## src/rtl/hilo_div_sequencer.sv

```systemverilog
// Divide sequencer between the CPU datapath and a WIDTH-cycle iterative unsigned divider.
// Handles sign conversion, the divider start/ready handshake, and the HI/LO writeback.
module hilo_div_sequencer #(
  parameter int unsigned WIDTH = 32
) (
  input  logic             clk,
  input  logic             reset,
  input  logic             op_valid,
  input  logic             op_signed,
  input  logic [WIDTH-1:0] op_a,
  input  logic [WIDTH-1:0] op_b,
  output logic             busy,
  output logic             done,
  output logic             div_by_zero,
  output logic [WIDTH-1:0] hi,
  output logic [WIDTH-1:0] lo,
  output logic [WIDTH-1:0] dv_q,
  output logic [WIDTH-1:0] dv_m,
  output logic             dv_start,
  input  logic [WIDTH-1:0] dv_quotient,
  input  logic [WIDTH-1:0] dv_remainder,
  input  logic             dv_ready
);

  typedef enum logic [1:0] {
    StIdle,
    StLaunch,
    StWaitDone
  } state_e;

  state_e           state_q, state_d;
  logic             busy_q, busy_d;
  logic             done_q, done_d;
  logic             dbz_q, dbz_d;
  logic             start_q, start_d;
  logic             qneg_q, qneg_d;
  logic             rneg_q, rneg_d;
  logic [WIDTH-1:0] hi_q, hi_d;
  logic [WIDTH-1:0] lo_q, lo_d;
  logic [WIDTH-1:0] dvq_q, dvq_d;
  logic [WIDTH-1:0] dvm_q, dvm_d;

  logic             a_neg, b_neg;
  logic [WIDTH-1:0] mag_a, mag_b;

  // The most negative value maps onto itself, which is the correct unsigned magnitude.
  assign a_neg = op_signed & op_a[WIDTH-1];
  assign b_neg = op_signed & op_b[WIDTH-1];
  assign mag_a = a_neg ? -op_a : op_a;
  assign mag_b = b_neg ? -op_b : op_b;

  always_comb begin
    state_d = state_q;
    busy_d  = busy_q;
    done_d  = 1'b0;
    dbz_d   = dbz_q;
    start_d = start_q;
    qneg_d  = qneg_q;
    rneg_d  = rneg_q;
    hi_d    = hi_q;
    lo_d    = lo_q;
    dvq_d   = dvq_q;
    dvm_d   = dvm_q;

    case (state_q)
      StIdle: begin
        if (op_valid) begin
          qneg_d = op_signed & (op_a[WIDTH-1] ^ op_b[WIDTH-1]);
          rneg_d = a_neg;
          dvq_d  = mag_a;
          dvm_d  = mag_b;
          dbz_d  = 1'b0;
          if (op_b == '0) begin
            // Trap without touching the divider.
            hi_d   = op_a;
            lo_d   = '1;
            dbz_d  = 1'b1;
            done_d = 1'b1;
          end else begin
            state_d = StLaunch;
            busy_d  = 1'b1;
            start_d = 1'b1;
          end
        end
      end

      StLaunch: begin
        // Divider latches start on this same edge and drops ready afterwards.
        if (dv_ready) begin
          state_d = StWaitDone;
          start_d = 1'b0;
        end
      end

      StWaitDone: begin
        if (dv_ready) begin
          lo_d    = qneg_q ? -dv_quotient : dv_quotient;
          hi_d    = rneg_q ? -dv_remainder : dv_remainder;
          done_d  = 1'b1;
          busy_d  = 1'b0;
          state_d = StIdle;
        end
      end

      default: begin
        state_d = StIdle;
        busy_d  = 1'b0;
        start_d = 1'b0;
      end
    endcase
  end

  always_ff @(posedge clk or posedge reset) begin
    if (reset) begin
      state_q <= StIdle;
      busy_q  <= 1'b0;
      done_q  <= 1'b0;
      dbz_q   <= 1'b0;
      start_q <= 1'b0;
      qneg_q  <= 1'b0;
      rneg_q  <= 1'b0;
      hi_q    <= '0;
      lo_q    <= '0;
      dvq_q   <= '0;
      dvm_q   <= '0;
    end else begin
      state_q <= state_d;
      busy_q  <= busy_d;
      done_q  <= done_d;
      dbz_q   <= dbz_d;
      start_q <= start_d;
      qneg_q  <= qneg_d;
      rneg_q  <= rneg_d;
      hi_q    <= hi_d;
      lo_q    <= lo_d;
      dvq_q   <= dvq_d;
      dvm_q   <= dvm_d;
    end
  end

  assign busy        = busy_q;
  assign done        = done_q;
  assign div_by_zero = dbz_q;
  assign dv_start    = start_q;
  assign hi          = hi_q;
  assign lo          = lo_q;
  assign dv_q        = dvq_q;
  assign dv_m        = dvm_q;

endmodule

```

## config.mk

```make
export PLATFORM = asap7
export DESIGN_NAME = hilo_div_sequencer
export DESIGN_NICKNAME = d
export VERILOG_FILES = /design/src/rtl/hilo_div_sequencer.sv
export SDC_FILE = /design/constraint.sdc
export NUM_CORES = 1
export LEC_CHECK = 0
export ABC_CLOCK_PERIOD_IN_PS = 610
export BUFFER_PORTS_ARGS = -buffer_cell BUFx2_ASAP7_75t_R
export CAP_MARGIN = 20
export CORE_MARGIN = 1.2
export CORE_UTILIZATION = 56
export CORNER = TC
export CTS_CLUSTER_SIZE = 30
export DETAILED_ROUTE_END_ITERATION = 10
export GPL_TIMING_DRIVEN = 0
export PLACE_DENSITY_LB_ADDON = 0.15
export SYNTH_ARGS = -nofsm -noshare
export SYNTH_HDL_FRONTEND = slang
export SYNTH_SLANG_ARGS = --single-unit
```

## constraint.sdc

```tcl
# times in ps, capacitances in fF
create_clock -name clk -period 610 [get_ports clk]
set_input_delay 122 -clock clk [delete_from_list [all_inputs] [get_ports clk]]
set_output_delay 122 -clock clk [all_outputs]
set_load 2 [all_outputs]
```

==> results of run 1 <==
==> flip-flops by register name (all words and copies together) (netlist names) <==
register,cells
dv_m,32
dv_q,32
hi,32
lo,32
state_q,2
busy,1
div_by_zero,1
done,1
dv_start,1
qneg_q,1
rneg_q,1
==> worst paths after layout <==
check,from,to,cells past startpoint
min,reset,dv_m[21],2
max,op_b[10],lo[0],9
max reg2reg,state_q[1],dv_m[11],7
max in group asynchronous,reset,hi[2],3
min reg2reg,lo[11],lo[11],1
min in group clk,lo[11],lo[11],1
==> metal layers <==
| layer | share of wire | vias to the layer above | track usage |
|---|---|---|---|
| M1 | - | 4636 | - |
| M2 | 0.35 | 7028 | 0.327 |
| M3 | 0.45 | 1144 | 0.260 |
| M4 | 0.14 | 222 | 0.0452 |
| M5 | 0.062 | 4 | 0.0554 |
| M6 | 0.00024 | 0 | 0.000341 |
| M7 | 0 | - | 0.000157 |
==> synthesized netlist by cell type, drive strengths merged <==
cell,count,area [sq um]
TIEHI,1,0.0437
AO21,45,4.02
AND2,21,1.84
XNOR2,41,6.58
AO221,3,0.437
NAND2,16,1.40
AOI21,34,3.97
AND4,25,2.55
DFFASRHQN,136,51.6
AND5,1,0.117
AO32,2,0.233
AOI221,2,0.408
OA22,2,0.292
AO31,4,0.933
OA21,97,9.90
NOR3,3,0.481
OR4,66,6.74
XOR2,46,7.38
OAI21,16,1.87
AOI211,27,4.72
OR3,61,5.34
OA221,5,1.17
OR2,64,5.69
INV,165,7.36
NOR2,25,2.19
OR5,24,2.80
OA31,24,5.25
AOI22,22,3.21
OA211,37,4.32
NAND3,1,0.160
BUF,73,6.53
AND3,28,2.45
OA33,1,0.146
==> worst max-delay path: stages <==
cell and delay, ps:
BUFx2 20, OR5x1 59, OR3x1 46, OR5x1 61
OA21x2 35, BUFx12f 24, INVx11 13, BUFx12f 22
OA22x2 23
==> power by group through the flow <==
stage          clock (mW)  sequential [mW]  combinational, mW
5_1_grt             0.274            0.526               1.02
3_5_place_dp            0            0.527              0.975
2_1_floorplan           0            0.518              0.727
3_3_place_gp            0            0.528              0.965
4_1_cts             0.265            0.520              0.978
6_report            0.265            0.520              0.976
==> area by class of cell <==
type,instances,area [sq um],area share
Buffer,73,6.53,0.0349
Clock buffer,17,3.37,0.0180
Clock inverter,15,2.64,0.0141
Inverter,165,7.41,0.0395
Multi-Input combinational cell,743,86.6,0.462
Sequential cell,136,51.6,0.275
Tap cell,120,3.50,0.0187
Tie cell,136,5.95,0.0318
Timing Repair Buffer,262,19.8,0.106
==> metrics by stage <==
stage | worst slack, ps | utilization | TNS, ps | power, mW | hold WS [ps]
after floorplan | 121 | - | 0 | 1.24 | 55.1
after global placement | -1.32 | 0.678 | -12.1 | 1.49 | 56.7
after detailed placement | 164 | 0.682 | 0 | 1.50 | 57.0
after CTS | 246 | 0.704 | 0 | 1.76 | 54.0
after global routing | 242 | 0.704 | 0 | 1.82 | 51.6
final | 242 | 0.704 | 0 | 1.76 | 52.8
==> kinds of logic (layout without fill, tap and decap cells) <==
kind of cell           after synthesis  after routing
AO/OA/AOI/OAI                      321            321
other                                1            136
AND/OR/NAND/NOR                    335            335
flip-flops                         136            136
buffers and inverters              238            532
XOR/XNOR                            87             87
==> flow_metrics.env, run 1 <==
export IMPL_cts_tree="built"
export IMPL_placed_cells=1635
export IMPL_critical_path_arrival_ps=431
export IMPL_synth_xor_xnor_area_share=0.0918
export IMPL_max_transition_viols_final=0
export IMPL_count_of_different_cell_masters_after_synthesis=40
export IMPL_postRouteAntennaNets=0
export IMPL_die_height_microns=18.9
export IMPL_wl_per_cell_microns=2.55
export IMPL_post_synth_cell_area_avg_sq_um=0.136
export IMPL_m4_length_microns=593
export IMPL_power_per_cell_area_nw_per_um2=9410
export IMPL_finClkSkew_ps=5.51
export IMPL_timing_hold_violations_final=0
export IMPL_combinational_family_with_the_most_area_after_synthesis="compound AO/OA/AOI/OAI gates"
export IMPL_area_growth_syn_to_layout_pct=23.2
export IMPL_layout_commonest_cell="BUFx2"
export IMPL_report_final_setup_viol=0
export IMPL_post_cts_resized=0
export IMPL_final_fill_count=1509
export IMPL_power_share_sequential=0.295
export IMPL_leakagePower_nw=136
export IMPL_final_cell_area_sq_um=187
export IMPL_post_route_min_period_ps=368
export IMPL_switching_share=0.386
export IMPL_wl_m2_microns=1480
export IMPL_clock_sinks=136
export IMPL_synthesis_warnings=1
export IMPL_comb_power_share=0.554
export IMPL_cts_root_to_sink_buffers=2
export IMPL_drt_drc_violations_left=0
export IMPL_diodes=0
export IMPL_floorplan_die_width_microns=18.9
export IMPL_post_synth_fa_ha_maj_area_fraction=0
export IMPL_cts_root_buffer_cell="BUFx4"
export IMPL_groute_usage_overall=0.139
export IMPL_synthSimpleGateAreaFrac=0.209
export IMPL_synth_compound_gate_area_share=0.269
export IMPL_i_o_pin_cnt=265
export IMPL_maximum_number_of_pins_on_one_net_before_global_route_repair=59
export IMPL_worst_margin_pin_slew_ps=110
export IMPL_detailroute_via_count=13034
export IMPL_clkPwrFrac=0.151
export IMPL_reg2reg_setup_slack_ps=272
export IMPL_placementRows=60
export IMPL_drt_total_wl_microns=4240
export IMPL_synth_ff_latch_count=136
export IMPL_postPlaceCellArea_sq_um=181
export IMPL_post_route_cells_drive_above_1_share=0.463
export IMPL_outcome="complete, no violations"
export IMPL_internal_power_mw=1.08
export IMPL_mapped_cells=1118
export IMPL_min_period_over_period=0.603
export IMPL_first_global_vias=11613
export IMPL_total_of_max_cap_violations=0
export IMPL_synth_area_sq_um=152
export IMPL_leading_cell_types_in_the_layout_fill_and_taps_excluded="BUFx2 (320), INVx1 (163), DFFASRHQNx1 (136), TIEHIx1 (136), OA21x2 (97)"
export IMPL_worst_ep_required_time_ps=673
export IMPL_viasPerCell=7.82
export IMPL_crit_end_category="register"
export IMPL_place_port_buffers=260
export IMPL_cts_reportedPaths_clkPinSlew_ps=17
export IMPL_relSlewSlack=0.656
export IMPL_netSwitchingPower_uw=680
export IMPL_initial_utilization=0.572
export IMPL_first_iter_violations=394
export IMPL_min_delay_path_class="in -> async"
export IMPL_post_cts_setup_buffer_count=0
export IMPL_count_of_placed_standard_cells_in_the_final_layout_fillers_left_out=1667
export IMPL_drt_first_pass_iters=6
export IMPL_grt_pass1_wl_microns=6390
export IMPL_grt_remaining_overflow=0
export IMPL_maxClockFrequency_mhz=2720
export IMPL_critPathKind="in -> reg"
export IMPL_insertion_delay_ps=86
export IMPL_place_detailed_hpwl_microns=3310
export IMPL_detailroute_wirelength_m3_microns=1900
export IMPL_start_kind="primary input"
export IMPL_yosysSeqAreaShare=0.339
export IMPL_design_core_area_sq_um=266
export IMPL_area_enclosed_by_the_die_boundary_sq_um=356
export IMPL_peakVddDrop_mv=4.52
export IMPL_post_cts_hold_buffer_count=0
export IMPL_rsz0062_at_grt="no"
export IMPL_cts_max_level=4
export IMPL_place_gp_congestion=0.632
export IMPL_num_nets_final=1667
export IMPL_cts_made_buffers=17
export IMPL_cp_max_fo=10
No activity file was read; power rests on OpenSTA's default activity.
==> inputs of run 2 (changes only) <==
--- a/config.mk
+++ b/config.mk
@@ -5,7 +5,7 @@
 export SDC_FILE = /design/constraint.sdc
 export NUM_CORES = 1
 export LEC_CHECK = 0
-export ABC_CLOCK_PERIOD_IN_PS = 610
+export ABC_CLOCK_PERIOD_IN_PS = 355
 export BUFFER_PORTS_ARGS = -buffer_cell BUFx2_ASAP7_75t_R
 export CAP_MARGIN = 20
 export CORE_MARGIN = 1.2
==> constraint.sdc (replaced) <==
# times in ps, capacitances in fF
create_clock -name clk -period 355 [get_ports clk]
set_input_delay 71 -clock clk [delete_from_list [all_inputs] [get_ports clk]]
set_output_delay 71 -clock clk [all_outputs]
set_load 2 [all_outputs]
==> run 2 against run 1 <==
Net effect: clock skew hardly changed; first-iteration DRC count is 3.0% lower; final area hardly changed; largest cell class unchanged.
==> flow_metrics.env, run 2 (synthesized netlist as in run 1, its figures left out) <==
export IMPL_outcome="complete, no violations"
export IMPL_timing_hold_ws_ps=4.07
export IMPL_wl_per_cell_microns=2.54
export IMPL_floorplan_die_width_microns=18.9
export IMPL_critical_path_arrival_ps=402
export IMPL_cp_max_fo=10
export IMPL_place_gp_congestion=0.631
export IMPL_grt_pass1_wl_microns=6400
export IMPL_clock_sinks=136
export IMPL_crit_end_category="register"
export IMPL_worst_path_largest_cell_delay_ps=79
export IMPL_timing_critical_path_buf_inv=4
export IMPL_first_iter_violations=382
export IMPL_place_detailed_hpwl_microns=3310
export IMPL_leading_cell_types_in_the_layout_fill_and_taps_excluded="BUFx2 (320), INVx1 (163), DFFASRHQNx1 (136), TIEHIx1 (136), OA21x2 (97)"
export IMPL_post_cts_hold_buffer_count=0
export IMPL_post_cts_resized=0
export IMPL_min_period_over_period=0.957
export IMPL_timing_hold_violations_final=0
export IMPL_min_delay_path_class="in -> async"
export IMPL_postRouteAntennaNets=0
export IMPL_detailroute_via_count=12877
export IMPL_worst_ep_required_time_ps=417
export IMPL_groute_usage_overall=0.140
export IMPL_tns_ps=0
export IMPL_post_cts_setup_buffer_count=0
export IMPL_rsz0062_at_grt="no"
export IMPL_post_route_cells_drive_above_1_share=0.463
export IMPL_cts_tree="built"
export IMPL_area_growth_syn_to_layout_pct=23.1
export IMPL_placed_cells=1635
export IMPL_area_enclosed_by_the_die_boundary_sq_um=356
export IMPL_relSlewSlack=0.605
export IMPL_final_worst_setup_slack_ps=15.4
export IMPL_crit_family="buffers and inverters"
export IMPL_die_height_microns=18.9
export IMPL_i_o_pin_cnt=265
export IMPL_wl_m2_microns=1440
export IMPL_diodes=0
export IMPL_drt_first_pass_iters=4
export IMPL_timing_critical_path_mode_cell="BUFx2"
export IMPL_power_per_cell_area_nw_per_um2=16200
export IMPL_grt_remaining_overflow=0
export IMPL_dp_slack_ps=-38.3
export IMPL_worstSetupStartpoint="state_q[1]"
export IMPL_placementRows=60
export IMPL_cts_reportedPaths_clkPinSlew_ps=18
export IMPL_finClkSkew_ps=5.54
export IMPL_worst_margin_pin_slew_ps=127
export IMPL_max_transition_viols_final=0
export IMPL_final_core_util=0.704
export IMPL_crit_chain="INVx1 -> OR3x1 -> BUFx2 -> BUFx2 -> BUFx2 -> AOI211x1 -> AOI211x1"
export IMPL_slowest_stage_cell_crit_path="DFFASRHQNx1"
export IMPL_critPathKind="reg -> reg"
export IMPL_maximum_number_of_pins_on_one_net_before_global_route_repair=61
export IMPL_maxClockFrequency_mhz=2940
export IMPL_total_of_max_cap_violations=0
export IMPL_post_route_min_period_ps=340
export IMPL_detailroute_wirelength_m3_microns=1930
export IMPL_drt_drc_violations_left=0
export IMPL_cts_made_buffers=17
export IMPL_drt_total_wl_microns=4240
export IMPL_viasPerCell=7.72
export IMPL_design_core_area_sq_um=266
export IMPL_first_global_vias=11591
export IMPL_layout_commonest_cell="BUFx2"
export IMPL_cts_root_buffer_cell="BUFx4"
export IMPL_peakVddDrop_mv=7.50
export IMPL_num_nets_final=1667
export IMPL_cts_max_level=4
export IMPL_leakagePower_nw=136
export IMPL_place_port_buffers=260
export IMPL_report_final_setup_viol=0
export IMPL_initial_utilization=0.572
export IMPL_start_kind="register"
export IMPL_cts_root_to_sink_buffers=2
export IMPL_count_of_placed_standard_cells_in_the_final_layout_fillers_left_out=1667
export IMPL_m4_length_microns=612
export IMPL_insertion_delay_ps=85
export IMPL_critical_path_reg2reg_startpoint="state_q[1]"
[run 2: cell count changes in the layout (fill, tap and decap cells not counted), sizes merged]
cell | previous run | this run
CKINVDC | 5 | 4
BUF | 352 | 353
[run 2: through the flow]
stage | cell area [sq um] | power, mW
2_1_floorplan | 158 | 2.14
3_3_place_gp | 180 | 2.56
3_5_place_dp | 181 | 2.58
4_1_cts | 187 | 3.04
5_1_grt | 187 | 3.14
6_report | 187 | 3.04
[run 2: power by group]
group | leakage, nW | switching, mW | internal (mW) | total (mW)
clock network | 7.34 | 0.231 | 0.234 | 0.465
logic | 103 | 0.830 | 0.846 | 1.68
registers | 25.5 | 0.107 | 0.788 | 0.895
total | 136 | 1.17 | 1.87 | 3.04
[run 2: per-layer routing]
layer / track usage / vias up / share of wire
M7: 0 / - / 0
M6: 0 / 0 / 0.00071
M1: - / 4636 / -
M4: 0.0467 / 215 / 0.14
M5: 0.0523 / 2 / 0.058
M3: 0.265 / 1191 / 0.46
M2: 0.324 / 6833 / 0.34
[run 2: area by class of cell]
type | instances | area, sq um
Buffer | 73 | 6.53
Clock buffer | 18 | 3.54
Clock inverter | 14 | 2.45
Fill cell | 1539 | 78.7
Inverter | 165 | 7.41
Multi-Input combinational cell | 743 | 86.6
Sequential cell | 136 | 51.6
Tap cell | 120 | 3.50
Tie cell | 136 | 5.95
Timing Repair Buffer | 262 | 19.7
[run 2: worst reg2reg max path: stages (launching register included)]
cell	delay, ps
DFFASRHQNx1	79
INVx1	50
OR3x1	26
BUFx2	29
BUFx2	40
BUFx2	51
AOI211x1	24
AOI211x1	20
[run 2: worst paths after layout]
| kind | end | slack, ps | cells after the start |
|---|---|---|---|
| worst max-delay path | dv_q[23] | 15 | 7 |
| worst min-delay path | dv_m[19] | 4 | 2 |
| worst max register to register | dv_q[23] | 15 | 7 |
| worst min register to register | lo[21] | 57 | 1 |
| max in group asynchronous | hi[2] | 242 | 3 |
| min in group clk | dv_m[11] | 12 | 3 |
==> inputs of run 3 (changes only) <==
--- a/config.mk
+++ b/config.mk
@@ -5,11 +5,12 @@
 export SDC_FILE = /design/constraint.sdc
 export NUM_CORES = 1
 export LEC_CHECK = 0
+export ABC_AREA = 1
 export ABC_CLOCK_PERIOD_IN_PS = 355
-export BUFFER_PORTS_ARGS = -buffer_cell BUFx2_ASAP7_75t_R
+export BUFFER_PORTS_ARGS = -buffer_cell BUFx4_ASAP7_75t_R
 export CAP_MARGIN = 20
 export CORE_MARGIN = 1.2
-export CORE_UTILIZATION = 56
+export CORE_UTILIZATION = 57
 export CORNER = TC
 export CTS_CLUSTER_SIZE = 30
 export DETAILED_ROUTE_END_ITERATION = 10
==> run 3 against run 2 <==
Net effect: clock skew up 0.38 ps; final area grew 10%; power grew 7.6%; final cell count increased by 16%; critical path depth is 1 higher; area after synthesis up 7.8%; largest cell class unchanged; register-to-register slack better by 10 ps; first-iteration DRC count shrank 35%; global-route usage is 0.35 points lower; sequential cell count stayed put.
==> flow_metrics.env, run 3 <==
export IMPL_worst_ep_required_time_ps=421
export IMPL_placementRows=62
export IMPL_timing_critical_path_mode_cell="INVx1"
export IMPL_layout_commonest_cell="NOR2x1"
export IMPL_reg2reg_setup_slack_ps=26
export IMPL_power_per_cell_area_nw_per_um2=15900
export IMPL_comb_power_share=0.593
export IMPL_maxClockFrequency_mhz=3040
export IMPL_clock_sinks=136
export IMPL_relSlewSlack=0.663
export IMPL_cts_root_buffer_cell="BUFx4"
export IMPL_leading_cell_types_in_the_layout_fill_and_taps_excluded="NOR2x1 (277), BUFx4 (262), INVx1 (223), NAND2x1 (165)"
export IMPL_postRouteAntennaNets=0
export IMPL_worst_path_largest_cell_delay_ps=71
export IMPL_groute_usage_overall=0.136
export IMPL_post_cts_hold_buffer_count=0
export IMPL_cts_root_to_sink_buffers=2
export IMPL_report_final_setup_viol=0
export IMPL_switching_share=0.423
export IMPL_insertion_delay_ps=86
export IMPL_timing_hold_ws_ps=8.26
export IMPL_post_synth_cell_area_avg_sq_um=0.119
export IMPL_post_route_cells_drive_above_1_share=0.277
export IMPL_synth_ff_latch_count=136
export IMPL_first_iter_violations=247
export IMPL_critical_path_arrival_ps=395
export IMPL_synthesis_warnings=1
export IMPL_design_core_area_sq_um=283
export IMPL_clkPwrFrac=0.135
export IMPL_maximum_number_of_pins_on_one_net_before_global_route_repair=56
export IMPL_final_core_util=0.728
export IMPL_tns_ps=0
export IMPL_crit_end_category="register"
export IMPL_detailroute_via_count=13129
export IMPL_max_transition_viols_final=0
export IMPL_die_height_microns=19.4
export IMPL_synth_area_sq_um=164
export IMPL_wl_per_cell_microns=2.16
export IMPL_floorplan_die_width_microns=19.4
export IMPL_synth_top_cell_by_area="DFFASRHQNx1"
export IMPL_rsz0062_at_grt="no"
export IMPL_min_period_over_period=0.928
export IMPL_initial_utilization=0.579
export IMPL_min_delay_path_class="in -> async"
export IMPL_place_gp_congestion=0.583
export IMPL_grt_pass1_wl_microns=6360
export IMPL_timing_hold_violations_final=0
export IMPL_post_cts_setup_buffer_count=0
export IMPL_synth_top_cells_by_area="DFFASRHQNx1 (31%), NOR2x1 (15%), NAND2x1 (8.8%)"
export IMPL_power_share_sequential=0.272
export IMPL_drt_drc_violations_left=0
export IMPL_cts_reportedPaths_clkPinSlew_ps=17
export IMPL_internal_power_mw=1.89
export IMPL_place_detailed_hpwl_microns=3420
export IMPL_post_layout_total_power_mw=3.27
export IMPL_post_route_min_period_ps=329
export IMPL_area_growth_syn_to_layout_pct=25.7
export IMPL_netlist_top_cells_count="NOR2x1 (277), INVx1 (224), NAND2x1 (165)"
export IMPL_first_global_vias=12244
export IMPL_worst_margin_pin_slew_ps=108
export IMPL_netlist_area_leader_share=0.315
export IMPL_num_nets_final=1925
export IMPL_cts_made_buffers=17
export IMPL_asyncSetResetFlopFracSynth=1.00
export IMPL_start_kind="register"
export IMPL_mapped_cells=1375
export IMPL_post_cts_resized=0
export IMPL_cts_max_level=4
export IMPL_leakagePower_nw=148
export IMPL_count_of_different_cell_masters_after_synthesis=32
export IMPL_yosysSeqAreaShare=0.315
export IMPL_cp_max_fo=10
export IMPL_place_port_buffers=261
export IMPL_grt_remaining_overflow=0
export IMPL_total_of_max_cap_violations=0
export IMPL_final_cell_area_sq_um=206
export IMPL_netSwitchingPower_mw=1.38
export IMPL_synth_most_common_cell="NOR2x1"
export IMPL_outcome="complete, no violations"
export IMPL_diodes=0
export IMPL_area_enclosed_by_the_die_boundary_sq_um=375
export IMPL_postPlaceCellArea_sq_um=201
export IMPL_i_o_pin_cnt=265
export IMPL_slowest_stage_cell_crit_path="DFFASRHQNx1"
export IMPL_critPathKind="reg -> reg"
export IMPL_finClkSkew_ps=5.92
export IMPL_postSynth_topFlopCell="DFFASRHQNx1"
export IMPL_drt_total_wl_microns=4160
export IMPL_peakVddDrop_mv=7.61
export IMPL_crit_chain="INVx1 -> NOR2x1 -> INVx1 -> AOI21x1 -> BUFx6f -> BUFx4f -> OAI21x1 -> NAND2x1"
export IMPL_viasPerCell=6.81
export IMPL_cts_tree="built"
export IMPL_drt_first_pass_iters=4
run 3: changes by cell type after synthesis, moves of 63 or more:
| cell | previous run | this run |
|---|---|---|
| AOI21x1 | 34 | 120 |
| NAND2x1 | 16 | 165 |
| NOR2x1 | 25 | 277 |
| OA21x2 | 97 | 33 |
| OAI21x1 | 16 | 93 |
| OR4x1 | 66 | 3 |
run 3: cell families (layout without fill, tap and decap cells):
logic type / after synthesis / in the layout / share of synthesized area
simple gates: 557 / 557 / 0.309
compound gates: 337 / 337 / 0.226
buf+inv: 277 / 572 / 0.0847
flops: 136 / 136 / 0.315
xor+xnor: 67 / 67 / 0.0656
other cells: 1 / 136 / 0.000267
run 3: power by group through the flow:
stage	registers [mW]	clock network (mW)	logic [mW]
after detailed placement	0.900	0	1.94
final	0.887	0.442	1.94
after global placement	0.898	0	1.91
after floorplan	0.887	0	1.34
after global routing	0.899	0.459	2.03
after CTS	0.889	0.442	1.94
run 3: worst max-delay path: cells and delay by family (launching register included):
family	cells	cell delay [ps]
buf+inv	4	121
simple gates	2	49
compound gates	2	62
flops	1	71
run 3: metrics by stage:
stage,instances,worst slack (ps)
2_1_floorplan,1510,44.3
3_3_place_gp,1895,-20.4
3_5_place_dp,1897,-21.0
4_1_cts,1929,27.3
5_1_grt,1929,10.0
6_report,1929,25.6
run 3: layer usage:
layer	GRT usage	routed length, microns
M2	0.292	1420
M3	0.286	2070
M4	0.0438	457
M5	0.0408	207
M6	0	0
M7	0	0
run 3: final timing paths:
check | start | end | depth (start not counted)
max in group asynchronous | reset | dv_q[31] | 4
max reg2reg | state_q[0] | lo[25] | 8
min reg2reg | lo[16] | lo[16] | 1
max | state_q[0] | lo[25] | 8
min in group clk | dv_remainder[0] | hi[0] | 3
min | reset | lo[28] | 2
run 3: final cells by class:
cell class                 count  area [sq um]
multi-input combinational    961          98.4
inverter                     226          9.97
sequential                   136          51.6
fill                        1594          76.9
tap                          124          3.62
tie                          136          5.95
clock buffer                  20          3.72
buffer                        51          3.95
timing repair buffer         263          27.5
clock inverter                12          1.34
